$ cat src/rtl/moore_detector_ctrl_if.sv
// Serial-sample bus between the stimulus source, the Ej1 state controller and the display logic.
// inputValid qualifies inputX and inputClr acts alone; there is no ready, so every cycle with inputValid=1 is a consumed sample.
interface moore_detector_ctrl_if #(
    parameter int COUNT_W = 8
);
    logic               inputValid;
    logic               inputX;
    logic               inputClr;
    logic               outputy1;
    logic               outputy2;
    logic               outputZ;
    logic [COUNT_W-1:0] outputCount;
    logic               outputSat;

    modport master (
        output inputValid, inputX, inputClr,
        input  outputy1, outputy2, outputZ, outputCount, outputSat
    );

    modport slave (
        input  inputValid, inputX, inputClr,
        output outputy1, outputy2, outputZ, outputCount, outputSat
    );
endinterface

$ cat src/rtl/moore_detector_ctrl.sv
// Moore state controller for the Ej1 3-bit sequence detector: owns {y1,y2}, drives Z and a
// saturating match counter. The transition table is built at elaboration from PATTERN/OVERLAP.
module moore_detector_ctrl #(
    parameter logic [2:0] PATTERN = 3'b101,
    parameter int         OVERLAP = 1,
    parameter int         COUNT_W = 8
) (
    input  logic                 inputClk,
    input  logic                 inputR,
    moore_detector_ctrl_if.slave bus
);

    typedef enum logic [1:0] {
        S0 = 2'b00,
        S1 = 2'b01,
        S2 = 2'b10,
        S3 = 2'b11
    } state_t;

    localparam logic [COUNT_W-1:0] CNT_MAX = '1;

    // Longest prefix of PATTERN that is a suffix of (matched prefix of length k, then x).
    function automatic logic [1:0] next_fn(input int k_in, input logic x);
        int         k;
        logic [3:0] seq;
        logic [3:0] suffix;
        logic [3:0] prefix;
        logic [1:0] res;
        k      = (k_in == 3 && OVERLAP == 0) ? 0 : k_in;
        seq    = {1'b0, PATTERN} >> (3 - k);
        seq    = {seq[2:0], x};
        res    = 2'd0;
        for (int j = 1; j <= 3; j++) begin
            suffix = seq & ((4'd1 << j) - 4'd1);
            prefix = {1'b0, PATTERN} >> (3 - j);
            if (j <= k + 1 && suffix == prefix) begin
                res = 2'(j);
            end
        end
        return res;
    endfunction

    logic [1:0] next_tbl [8];

    for (genvar g = 0; g < 8; g++) begin : g_tbl
        assign next_tbl[g] = next_fn(g >> 1, (g % 2) != 0);
    end

    state_t             state;
    logic               z;
    logic [COUNT_W-1:0] count;
    logic               sat;

    logic [1:0]         nxt;
    logic               match;
    logic [COUNT_W-1:0] cnt_base;
    logic               sat_base;
    logic [COUNT_W-1:0] count_nxt;
    logic               sat_nxt;

    assign nxt   = next_tbl[{state, bus.inputX}];
    assign match = bus.inputValid && (nxt == S3);

    // Clear is applied before the match increment, so a match on a clear edge yields 1.
    always_comb begin
        cnt_base  = bus.inputClr ? '0 : count;
        sat_base  = bus.inputClr ? 1'b0 : sat;
        count_nxt = cnt_base;
        sat_nxt   = sat_base;
        if (match && cnt_base != CNT_MAX) begin
            count_nxt = cnt_base + 1'b1;
            sat_nxt   = sat_base | (count_nxt == CNT_MAX);
        end
    end

    always_ff @(posedge inputClk) begin
        if (inputR) begin
            state <= S0;
            z     <= 1'b0;
            count <= '0;
            sat   <= 1'b0;
        end else begin
            if (bus.inputValid) begin
                state <= state_t'(nxt);
                z     <= (nxt == S3);
            end
            count <= count_nxt;
            sat   <= sat_nxt;
        end
    end

    assign bus.outputy1    = state[1];
    assign bus.outputy2    = state[0];
    assign bus.outputZ     = z;
    assign bus.outputCount = count;
    assign bus.outputSat   = sat;

endmodule
$ cat src/flat_wrapper.sv
// flat-port wrapper written by rule: the top's interface ports become plain ports
module moore_detector_ctrl_flat 
#(
    parameter logic [2:0] PATTERN = 3'b101,
    parameter int         OVERLAP = 1,
    parameter int         COUNT_W = 8
)
  (inputClk, inputR, bus_inputValid, bus_inputX, bus_inputClr, bus_outputy1, bus_outputy2, bus_outputZ, bus_outputCount, bus_outputSat);
  moore_detector_ctrl_if #(.COUNT_W(COUNT_W)) bus_i ();
  input  logic inputClk;
  input  logic inputR;
  input wire logic [$bits(bus_i.inputValid)-1:0] bus_inputValid;
  input wire logic [$bits(bus_i.inputX)-1:0] bus_inputX;
  input wire logic [$bits(bus_i.inputClr)-1:0] bus_inputClr;
  output wire logic [$bits(bus_i.outputy1)-1:0] bus_outputy1;
  output wire logic [$bits(bus_i.outputy2)-1:0] bus_outputy2;
  output wire logic [$bits(bus_i.outputZ)-1:0] bus_outputZ;
  output wire logic [$bits(bus_i.outputCount)-1:0] bus_outputCount;
  output wire logic [$bits(bus_i.outputSat)-1:0] bus_outputSat;
  assign bus_i.inputValid = bus_inputValid;
  assign bus_i.inputX = bus_inputX;
  assign bus_i.inputClr = bus_inputClr;
  assign bus_outputy1 = bus_i.outputy1;
  assign bus_outputy2 = bus_i.outputy2;
  assign bus_outputZ = bus_i.outputZ;
  assign bus_outputCount = bus_i.outputCount;
  assign bus_outputSat = bus_i.outputSat;
  moore_detector_ctrl #(.PATTERN(PATTERN), .OVERLAP(OVERLAP), .COUNT_W(COUNT_W)) u_core (.inputClk(inputClk), .inputR(inputR), .bus(bus_i));
endmodule
$ cat config.mk
export PLATFORM = ihp-sg13g2
export DESIGN_NAME = moore_detector_ctrl_flat
export DESIGN_NICKNAME = d
export VERILOG_FILES = /design/src/rtl/moore_detector_ctrl_if.sv /design/src/rtl/moore_detector_ctrl.sv /design/src/flat_wrapper.sv
export SDC_FILE = /design/constraint.sdc
export NUM_CORES = 1
export LEC_CHECK = 0
export BUFFER_PORTS_ARGS = -buffer_cell sg13g2_buf_4
export CORE_AREA = 17 17 80 83
export DETAILED_ROUTE_END_ITERATION = 10
export DIE_AREA = 0 0 97 100
export PLACE_DENSITY = 0.59
export SYNTH_ARGS = -nofsm -noshare
export SYNTH_HDL_FRONTEND = slang
export SYNTH_SLANG_ARGS = --single-unit
$ cat constraint.sdc
create_clock -name inputClk -period 1.9 [get_ports inputClk]
set_input_delay 0.095 -clock inputClk [delete_from_list [all_inputs] [get_ports inputClk]]
set_output_delay 0.095 -clock inputClk [all_outputs]
set_load 0.005 [all_outputs]
==> flow_metrics.py, run 1 <==
metrics = {
    "clock_network": {
        "clk_latency_ns": 0.17,
        "cts_tree": "built",
        "clock_sinks": 12,
        "clockRootBuffer": "buf_2",
        "cts_repair_resize_count": 0,
        "cts-buffers-inserted": 3,
        "h-tree-depth": 1,
        "clkTransAtPathRegs_ns": 0.07,
        "cts_buffer_depth": 2,
        "holdBufCountCts": 0,
        "cts_setup_buffers": 0,
    },
    "global_route": {
        "grt_pass1_wl_um": 3376,
        "grt_usage": 0.03354,
        "grt-ovfl-total": 0,
        "first_global_vias": 541,
        "antenna_found_initial": 0,
        "grt_start_max_net_pins": 9,
    },
    "pwr": {
        "power.density_nw_per_um2": 303.2,
        "seqPwrFrac": 0.768,
        "leakage_nw": 149.7,
        "p_total_w": 0.0004440,
        "swShare": 0.1416,
        "ir_worst_vdd_v": 0.001570,
        "p_int_w": 0.0003810,
        "comb_power_share": 0.044,
        "power_switching_w": 0.00006285,
        "clockPowerShare": 0.188,
    },
    "setup_path": {
        "r2r_slack_ns": 0.92,
        "start_kind": "register",
        "worstPathRequired_ns": 1.94,
        "max_stage_delay_ns": 0.25,
        "worstPathArrival_ns": 1.02,
        "cp-end-kind": "register",
        "worstPathMaxFanout": 8,
        "slowest_stage": "dfrbpq_1",
        "critPathKind": "register to register",
        "cp_cell_sequence": "nand3_1 > nor3_2 > nand2_1 > a221oi_1",
    },
    "die": {
        "std_cell_rows": 16,
        "dieArea_um2": 9700,
        "die_y_um": 100,
        "n_tap_cell": 0,
        "fp.coreArea_um2": 3774,
        "initial_core_util": 0.3000,
        "boundaryPins": 17,
        "dieWidth_um": 97,
    },
    "yosys": {
        "synth-seq-cells": 12,
        "synth-seq-area-share": 0.5192,
        "yosys_warnings": 1,
        "netlist_instances": 73,
        "synthesis.area_um2": 1132,
        "synth_top_area_frac": 0.5192,
        "avgSynthCellArea_um2": 15.51,
        "synth_area_leaders": "dfrbpq_1, a21oi_1, nor3_1",
        "synth_area_leader_cell": "dfrbpq_1",
        "synth.distinct_cells": 21,
    },
    "sta": {
        "slew_headroom": 0.9070,
        "fin_crit_ns": 0.9798,
        "setup_tns_ns": 0,
        "rsz0062_at_grt": "no",
        "report.final.slew_viol_count": 0,
        "finalHoldViolCount": 0,
        "tightest_slew_ns": 0.2331,
        "setup_slack_ns": 0.9202,
        "finalSetupViolCount": 0,
        "drv_fanout": 0,
        "fmax_mhz": 1021,
        "timing.final.crit_share": 0.5157,
        "fin_worst_skew_ns": 0.002075,
    },
    "finish": {
        "syn_to_final_growth_pct": 29.33,
        "layout_commonest_cell": "buf_4",
        "fin_util": 0.3880,
        "layout_common_cells": "buf_4, dfrbpq_1, tiehi, nand2_1, a21oi_1",
        "fin_nets": 109,
        "drive_gt1_frac": 0.2157,
        "antenna_cells": 0,
    },
    "placement": {
        "portBuffers": 16,
        "globalplace.congestion": 0.4541,
        "pre_cts_ws_ns": 0.9277,
        "dp_hpwl_um": 1668,
    },
    "run": {
        "drv_cap": 0,
    },
    "drt": {
        "routed_wl_um": 1977,
        "postRouteAntennaNets": 0,
        "drt-initial-drc-count": 37,
        "via_per_inst": 5.216,
        "dr.pass1.iters": 4,
        "via_count": 532,
        "drc": 0,
        "wl_per_cell_um": 19.38,
    },
    "status": {
        "outcome": "finished, final reports clean",
    },
    "hold_path": {
        "hp-class": "primary input to register",
    },
}
[worst max-delay path, delay by kind of cell (launching register included)]
kind | cells | cell delay (ns)
AOI/OAI and AO/OA | 1 | 0.14
and+or+nand+nor | 3 | 0.46
DFF | 1 | 0.25
[final timing paths]
kind                                   from                        end  depth (start not counted)
setup / recovery  u_core.bus.outputCount[0]  u_core.bus.outputCount[5]                          4
hold / removal                       inputR         u_core.bus.outputZ                          2
setup reg to reg  u_core.bus.outputCount[0]  u_core.bus.outputCount[5]                          4
hold reg to reg        u_core.bus.outputSat       u_core.bus.outputSat                          2
[cells in the mapped netlist]
library cell  count
a22oi_1           1
or2_1             1
or2_2             1
buf_1             1
nand2b_1          4
nand2_1           9
o21ai_1           4
tiehi             1
inv_1             3
nand3_1           2
nor2_1            5
nor3_1            8
nor4_1            2
nor3_2            1
nor2b_1           4
nand2b_2          1
and2_1            2
dfrbpq_1         12
a21oi_1           9
a221oi_1          1
and4_1            1
[state kept, by name, indices dropped and copies added (netlist names)]
name,cells
u_core.bus.outputCount,8
u_core.state,2
u_core.bus.outputSat,1
u_core.bus.outputZ,1
[cell type report]
cell class,count,area (µm²)
flip-flops and latches,12,587.9
multi-input cells,56,513.5
clock buffers,3,27.22
tie cells,12,87.09
inverters,3,16.33
repair buffers,16,232.2
fillers,249,2310
[logic make-up after synthesis]
group	count (synthesis)	synth area share
AOI/OAI and AO/OA	15	0.1266
buffers and inverters	4	0.02083
DFF	12	0.5192
other	1	0.006410
and+or+nand+nor	41	0.3269
[power by group through the flow]
stage          clock (W)  combinational (W)  sequential [W]
2_1_floorplan          0         0.00000913        0.000348
3_3_place_gp           0          0.0000190        0.000348
3_5_place_dp           0          0.0000193        0.000348
4_1_cts        0.0000883          0.0000194        0.000340
5_1_grt        0.0000992          0.0000219        0.000340
6_report       0.0000835          0.0000194        0.000341
[per-layer routing]
layer   vias up  share of wire  routed length (µm)  GRT usage
Metal2      219           0.60                1192    0.09536
Metal4        0         0.0010                   2          0
Metal3        4           0.40                 782    0.04633
Metal5        -              0                   0          0
Metal1      309              -                   -          -
[per-stage QoR]
stage                     cells  cell area (µm²)  hold WS (ns)
after floorplan              84             1212        0.1477
after global placement       99             1437        0.2486
after detailed placement     99             1437        0.2553
after CTS                   102             1464       0.06359
after global routing        102             1464       0.05811
final                       102             1464       0.06993
Power figures use the tool's default switching activity.
==> run 2, diff against run 1 <==
==> constraint.sdc (replaced) <==
create_clock -name inputClk -period 0.94 [get_ports inputClk]
set_input_delay 0.047 -clock inputClk [delete_from_list [all_inputs] [get_ports inputClk]]
set_output_delay 0.047 -clock inputClk [all_outputs]
set_load 0.005 [all_outputs]
==> flow_metrics.py, run 2 (same netlist as run 1, synthesis figures left out) <==
metrics = {
    "status": {
        "outcome": "finished, final reports clean",
    },
    "finish": {
        "largest_register_ffs": 8,
        "fin_nets": 121,
        "stdcell_count": 114,
        "drive_gt1_frac": 0.3070,
        "layout_commonest_cell": "buf_4",
        "syn_to_final_growth_pct": 43.11,
        "layout_common_cells": "buf_4, tiehi, buf_1, dfrbpq_1, a21oi_1",
        "antenna_cells": 0,
    },
    "sta": {
        "timing.final.crit_share": 0.9427,
        "drv_fanout": 0,
        "hold_slack_ns": 0.02319,
        "fmax_mhz": 1129,
        "rsz0062_at_grt": "yes",
        "slew_headroom": 0.9396,
        "tightest_slew_ns": 0.1515,
        "finalSetupViolCount": 0,
        "fin_worst_skew_ns": 0.001634,
        "finalHoldViolCount": 0,
        "report.final.slew_viol_count": 0,
        "fin_crit_ns": 0.8861,
    },
    "die": {
        "fp.coreArea_um2": 3774,
        "dieArea_um2": 9700,
        "dieWidth_um": 97,
        "boundaryPins": 17,
        "initial_core_util": 0.3000,
        "die_y_um": 100,
        "std_cell_rows": 16,
        "n_tap_cell": 0,
    },
    "clock_network": {
        "cts_buffer_depth": 2,
        "h-tree-depth": 1,
        "clk_latency_ns": 0.17,
        "clkTransAtPathRegs_ns": 0.07,
        "clockRootBuffer": "buf_2",
        "cts-buffers-inserted": 3,
        "clock_sinks": 12,
        "holdBufCountCts": 0,
        "cts_tree": "built",
    },
    "drt": {
        "routed_wl_um": 2232,
        "drc": 0,
        "drt-initial-drc-count": 38,
        "postRouteAntennaNets": 0,
        "via_per_inst": 5.342,
        "dr.pass1.iters": 4,
        "wl_per_cell_um": 19.58,
        "via_count": 609,
    },
    "setup_path": {
        "worst_r2r_path_depth": 5,
        "r2r_end": "u_core.bus.outputCount[4]",
        "worstPathRequired_ns": 1.00,
        "critPathKind": "register to register",
        "r2r_slack_ns": 0.05,
        "start_kind": "register",
        "cp-end-kind": "register",
        "worstPathArrival_ns": 0.94,
        "r2r-start": "u_core.state[0]",
        "worstPathMaxFanout": 5,
    },
    "hold_path": {
        "hold-path-cell-count": 2,
        "hp-class": "primary input to register",
        "min_from": "inputR",
        "holdPathEnd": "u_core.bus.outputZ",
    },
    "global_route": {
        "grt_start_max_net_pins": 8,
        "first_global_vias": 623,
        "grt_usage": 0.03711,
        "grt-ovfl-total": 0,
        "antenna_found_initial": 0,
        "grt_pass1_wl_um": 3729,
    },
    "pwr": {
        "p_total_w": 0.0009059,
        "ir_worst_vdd_v": 0.003743,
        "leakage_nw": 141.3,
        "power.density_nw_per_um2": 559.1,
    },
    "placement": {
        "portBuffers": 16,
        "dp_hpwl_um": 1779,
        "numPlacedInstances": 109,
        "globalplace.congestion": 0.4545,
    },
    "run": {
        "drv_cap": 0,
    },
}
run 2: cell types whose count changed in the layout (fill, tap and decap cells not counted), sizes merged:
cell | before | now
buf | 19 | 31
run 2: timing repair:
action	in CTS	in global routing
resized for setup	1	12
endpoints found under the setup margin	1	9
setup buffers	0	2
pin swaps	0	5
run 2: cell type report:
cell class	count	area, µm²
Inverter	3	16.33
Clock buffer	3	27.22
Timing Repair Buffer	28	321.1
Fill cell	237	2154
Tie cell	12	87.09
Sequential cell	12	591.5
Multi-Input combinational cell	56	577.0
run 2: worst max-delay path by stage:
stage                                          from                         to  slack, ns  cells after the start
final                               u_core.state[0]  u_core.bus.outputCount[4]       0.05                      5
after global routing                u_core.state[0]  u_core.bus.outputCount[7]      -0.04                      5
after CTS                 u_core.bus.outputCount[5]  u_core.bus.outputCount[2]       0.01                      4
after detailed placement  u_core.bus.outputCount[1]       u_core.bus.outputSat     -0.002                      5
after global placement    u_core.bus.outputCount[1]       u_core.bus.outputSat     -0.006                      5
after floorplan           u_core.bus.outputCount[1]  u_core.bus.outputCount[5]       0.08                      4
run 2: per-stage QoR:
| stage | util | TNS, ns | instance area, µm² | setup WS (ns) |
|---|---|---|---|---|
| finish | 0.4293 | 0 | 1620 | 0.05387 |
| global route | 0.4293 | -0.09146 | 1620 | -0.03506 |
| CTS | 0.4101 | 0 | 1548 | 0.01248 |
| detailed placement | 0.4000 | -0.002218 | 1510 | -0.002218 |
| global placement | 0.4000 | -0.006046 | 1510 | -0.006046 |
| floorplan | - | 0 | 1212 | 0.07524 |
run 2: worst max-delay path, cell delays in order, from the launching register on:
cell and delay, ns:
dfrbpq_1 0.19, nand2b_2 0.13, buf_1 0.09, or2_2 0.17, nor3_1 0.13, nor3_1 0.06
run 2: power breakdown:
group,switching [W],internal [W]
sequential,0.00000115,0.000687
combinational,0.0000233,0.0000225
clock,0.000107,0.0000642
run 2: metal layers:
metal	track usage	part of all wire	wire length (µm)	vias to the layer above
Metal1	-	-	-	333
Metal2	0.1060	0.57	1269	267
Metal3	0.05089	0.41	908	9
Metal4	0	0.024	54	0
Metal5	0	0	0	-
==> run 3, diff against run 2 <==
--- a/config.mk
+++ b/config.mk
@@ -6,10 +6,12 @@
 export NUM_CORES = 1
 export LEC_CHECK = 0
 export BUFFER_PORTS_ARGS = -buffer_cell sg13g2_buf_4
+export CELL_PAD_IN_SITES_DETAIL_PLACEMENT = 1
+export CELL_PAD_IN_SITES_GLOBAL_PLACEMENT = 2
 export CORE_AREA = 17 17 80 83
 export DETAILED_ROUTE_END_ITERATION = 10
 export DIE_AREA = 0 0 97 100
-export PLACE_DENSITY = 0.59
+export PLACE_DENSITY = 0.81
 export SYNTH_ARGS = -nofsm -noshare
 export SYNTH_HDL_FRONTEND = slang
 export SYNTH_SLANG_ARGS = --single-unit
==> flow_metrics.py, run 3 (same netlist as run 1, synthesis figures left out) <==
metrics = {
    "drt": {
        "wl_per_cell_um": 20.13,
        "drt-initial-drc-count": 29,
        "postRouteAntennaNets": 0,
        "routed_wl_um": 2416,
        "via_count": 609,
        "dr.pass1.iters": 2,
        "drc": 0,
        "via_per_inst": 5.075,
    },
    "status": {
        "outcome": "finished, final reports clean",
    },
    "sta": {
        "rsz0062_at_grt": "yes",
        "finalHoldViolCount": 0,
        "slew_headroom": 0.9366,
        "finalSetupViolCount": 0,
        "timing.final.crit_share": 0.9528,
        "fin_crit_ns": 0.8956,
        "tightest_slew_ns": 0.1590,
        "report.final.slew_viol_count": 0,
        "drv_fanout": 0,
        "fin_worst_skew_ns": 0.003640,
        "fmax_mhz": 1117,
    },
    "placement": {
        "post_dp_cell_area_um2": 1553,
        "dp_hpwl_um": 1975,
        "globalplace.congestion": 0.4515,
        "portBuffers": 16,
        "numPlacedInstances": 115,
    },
    "clock_network": {
        "clockRootBuffer": "buf_2",
        "clock_sinks": 12,
        "clkTransAtPathRegs_ns": 0.07,
        "cts_buffer_depth": 2,
        "cts_tree": "built",
        "h-tree-depth": 1,
        "cts-buffers-inserted": 3,
        "clk_latency_ns": 0.17,
    },
    "finish": {
        "syn_to_final_growth_pct": 47.12,
        "antenna_cells": 0,
        "drive_gt1_frac": 0.2583,
        "layout_common_cells": "buf_4, buf_1, dfrbpq_1, tiehi, a21oi_1",
        "stdcell_count": 120,
        "fin_nets": 127,
        "fin_area_um2": 1666,
        "largest_register_ffs": 8,
    },
    "global_route": {
        "grt_usage": 0.03889,
        "grt_start_max_net_pins": 9,
        "grt_pass1_wl_um": 4046,
        "first_global_vias": 696,
        "grt-ovfl-total": 0,
        "antenna_found_initial": 0,
    },
    "setup_path": {
        "worstPathArrival_ns": 0.94,
        "start_kind": "register",
        "critPathKind": "register to register",
        "worstPathRequired_ns": 0.99,
        "r2r_slack_ns": 0.04,
        "cp-end-kind": "register",
        "worstPathMaxFanout": 8,
    },
    "hold_path": {
        "hp-class": "primary input to register",
    },
    "die": {
        "die_y_um": 100,
        "initial_core_util": 0.3000,
        "std_cell_rows": 16,
        "dieWidth_um": 97,
        "boundaryPins": 17,
        "n_tap_cell": 0,
        "dieArea_um2": 9700,
        "fp.coreArea_um2": 3774,
    },
    "run": {
        "drv_cap": 0,
    },
    "pwr": {
        "leakage_nw": 125.7,
        "power.density_nw_per_um2": 541.1,
        "ir_worst_vdd_v": 0.003747,
    },
}
==> run 3: changes by cell type in the layout (fill, tap and decap cells not counted), moves of 2 or more <==
| cell | before | now |
|---|---|---|
| buf_1 | 11 | 16 |
| dfrbpq_1 | 10 | 12 |
| dfrbpq_2 | 2 | 0 |
| nand2_1 | 6 | 8 |
| nand2_2 | 3 | 1 |
==> run 3: power by group <==
group          switching (W)  internal (W)
combinational      0.0000242     0.0000218
clock               0.000102     0.0000640
sequential       0.000000896      0.000688
total               0.000127      0.000774
==> run 3: final cells by class <==
cell class | count | area, µm²
tie cells | 12 | 87.09
clock buffers | 3 | 27.22
multi-input cells | 56 | 566.1
fillers | 287 | 2108
flip-flops and latches | 12 | 587.9
inverters | 3 | 16.33
repair buffers | 34 | 381.0
==> run 3: through the flow <==
step | util | hold slack [ns] | total power [W] | setup slack, ns | TNS (ns)
after CTS | 0.4279 | 0.01954 | 0.0009070 | 0.003040 | 0
after floorplan | - | 0.09972 | 0.0007217 | 0.07524 | 0
final | 0.4413 | 0.02448 | 0.0009013 | 0.04437 | 0
after detailed placement | 0.4115 | 0.2075 | 0.0007464 | 0.02249 | 0
after global placement | 0.4115 | 0.2056 | 0.0007455 | 0.01577 | 0
after global routing | 0.4413 | 0.008472 | 0.0009366 | -0.03883 | -0.06362
==> run 3: path summary, 6_finish.rpt <==
path                                      startpoint                        end  depth (start not counted)
worst max-delay path                 u_core.state[0]  u_core.bus.outputCount[7]                          6
worst min-delay path                          inputR            u_core.state[0]                          2
worst max register to register       u_core.state[0]  u_core.bus.outputCount[7]                          6
worst min register to register  u_core.bus.outputSat       u_core.bus.outputSat                          2
==> run 3: what timing repair did <==
| item | in CTS | in global routing |
|---|---|---|
| hold buffers | 0 | 0 |
| gates resized for setup | 1 | 7 |
| setup buffers | 1 | 1 |
| pin swaps | 1 | 4 |
| endpoints found under the setup margin | 2 | 8 |
| gates cloned | 0 | 0 |
==> run 3: critical path, stage by stage, from the launching register on <==
cell,delay (ns)
dfrbpq_1,0.19
nand2b_2,0.12
nor3_2,0.13
buf_8,0.11
buf_1,0.06
nand3_1,0.08
a21oi_1,0.07
==> run 3: per-layer routing <==
metal   vias to the layer above  global-route usage  wire [µm]
Metal1                      346                   -          -
Metal2                      259             0.09963       1370
Metal3                        4             0.06153       1006
Metal4                        0                   0         39
Metal5                        -                   0          0
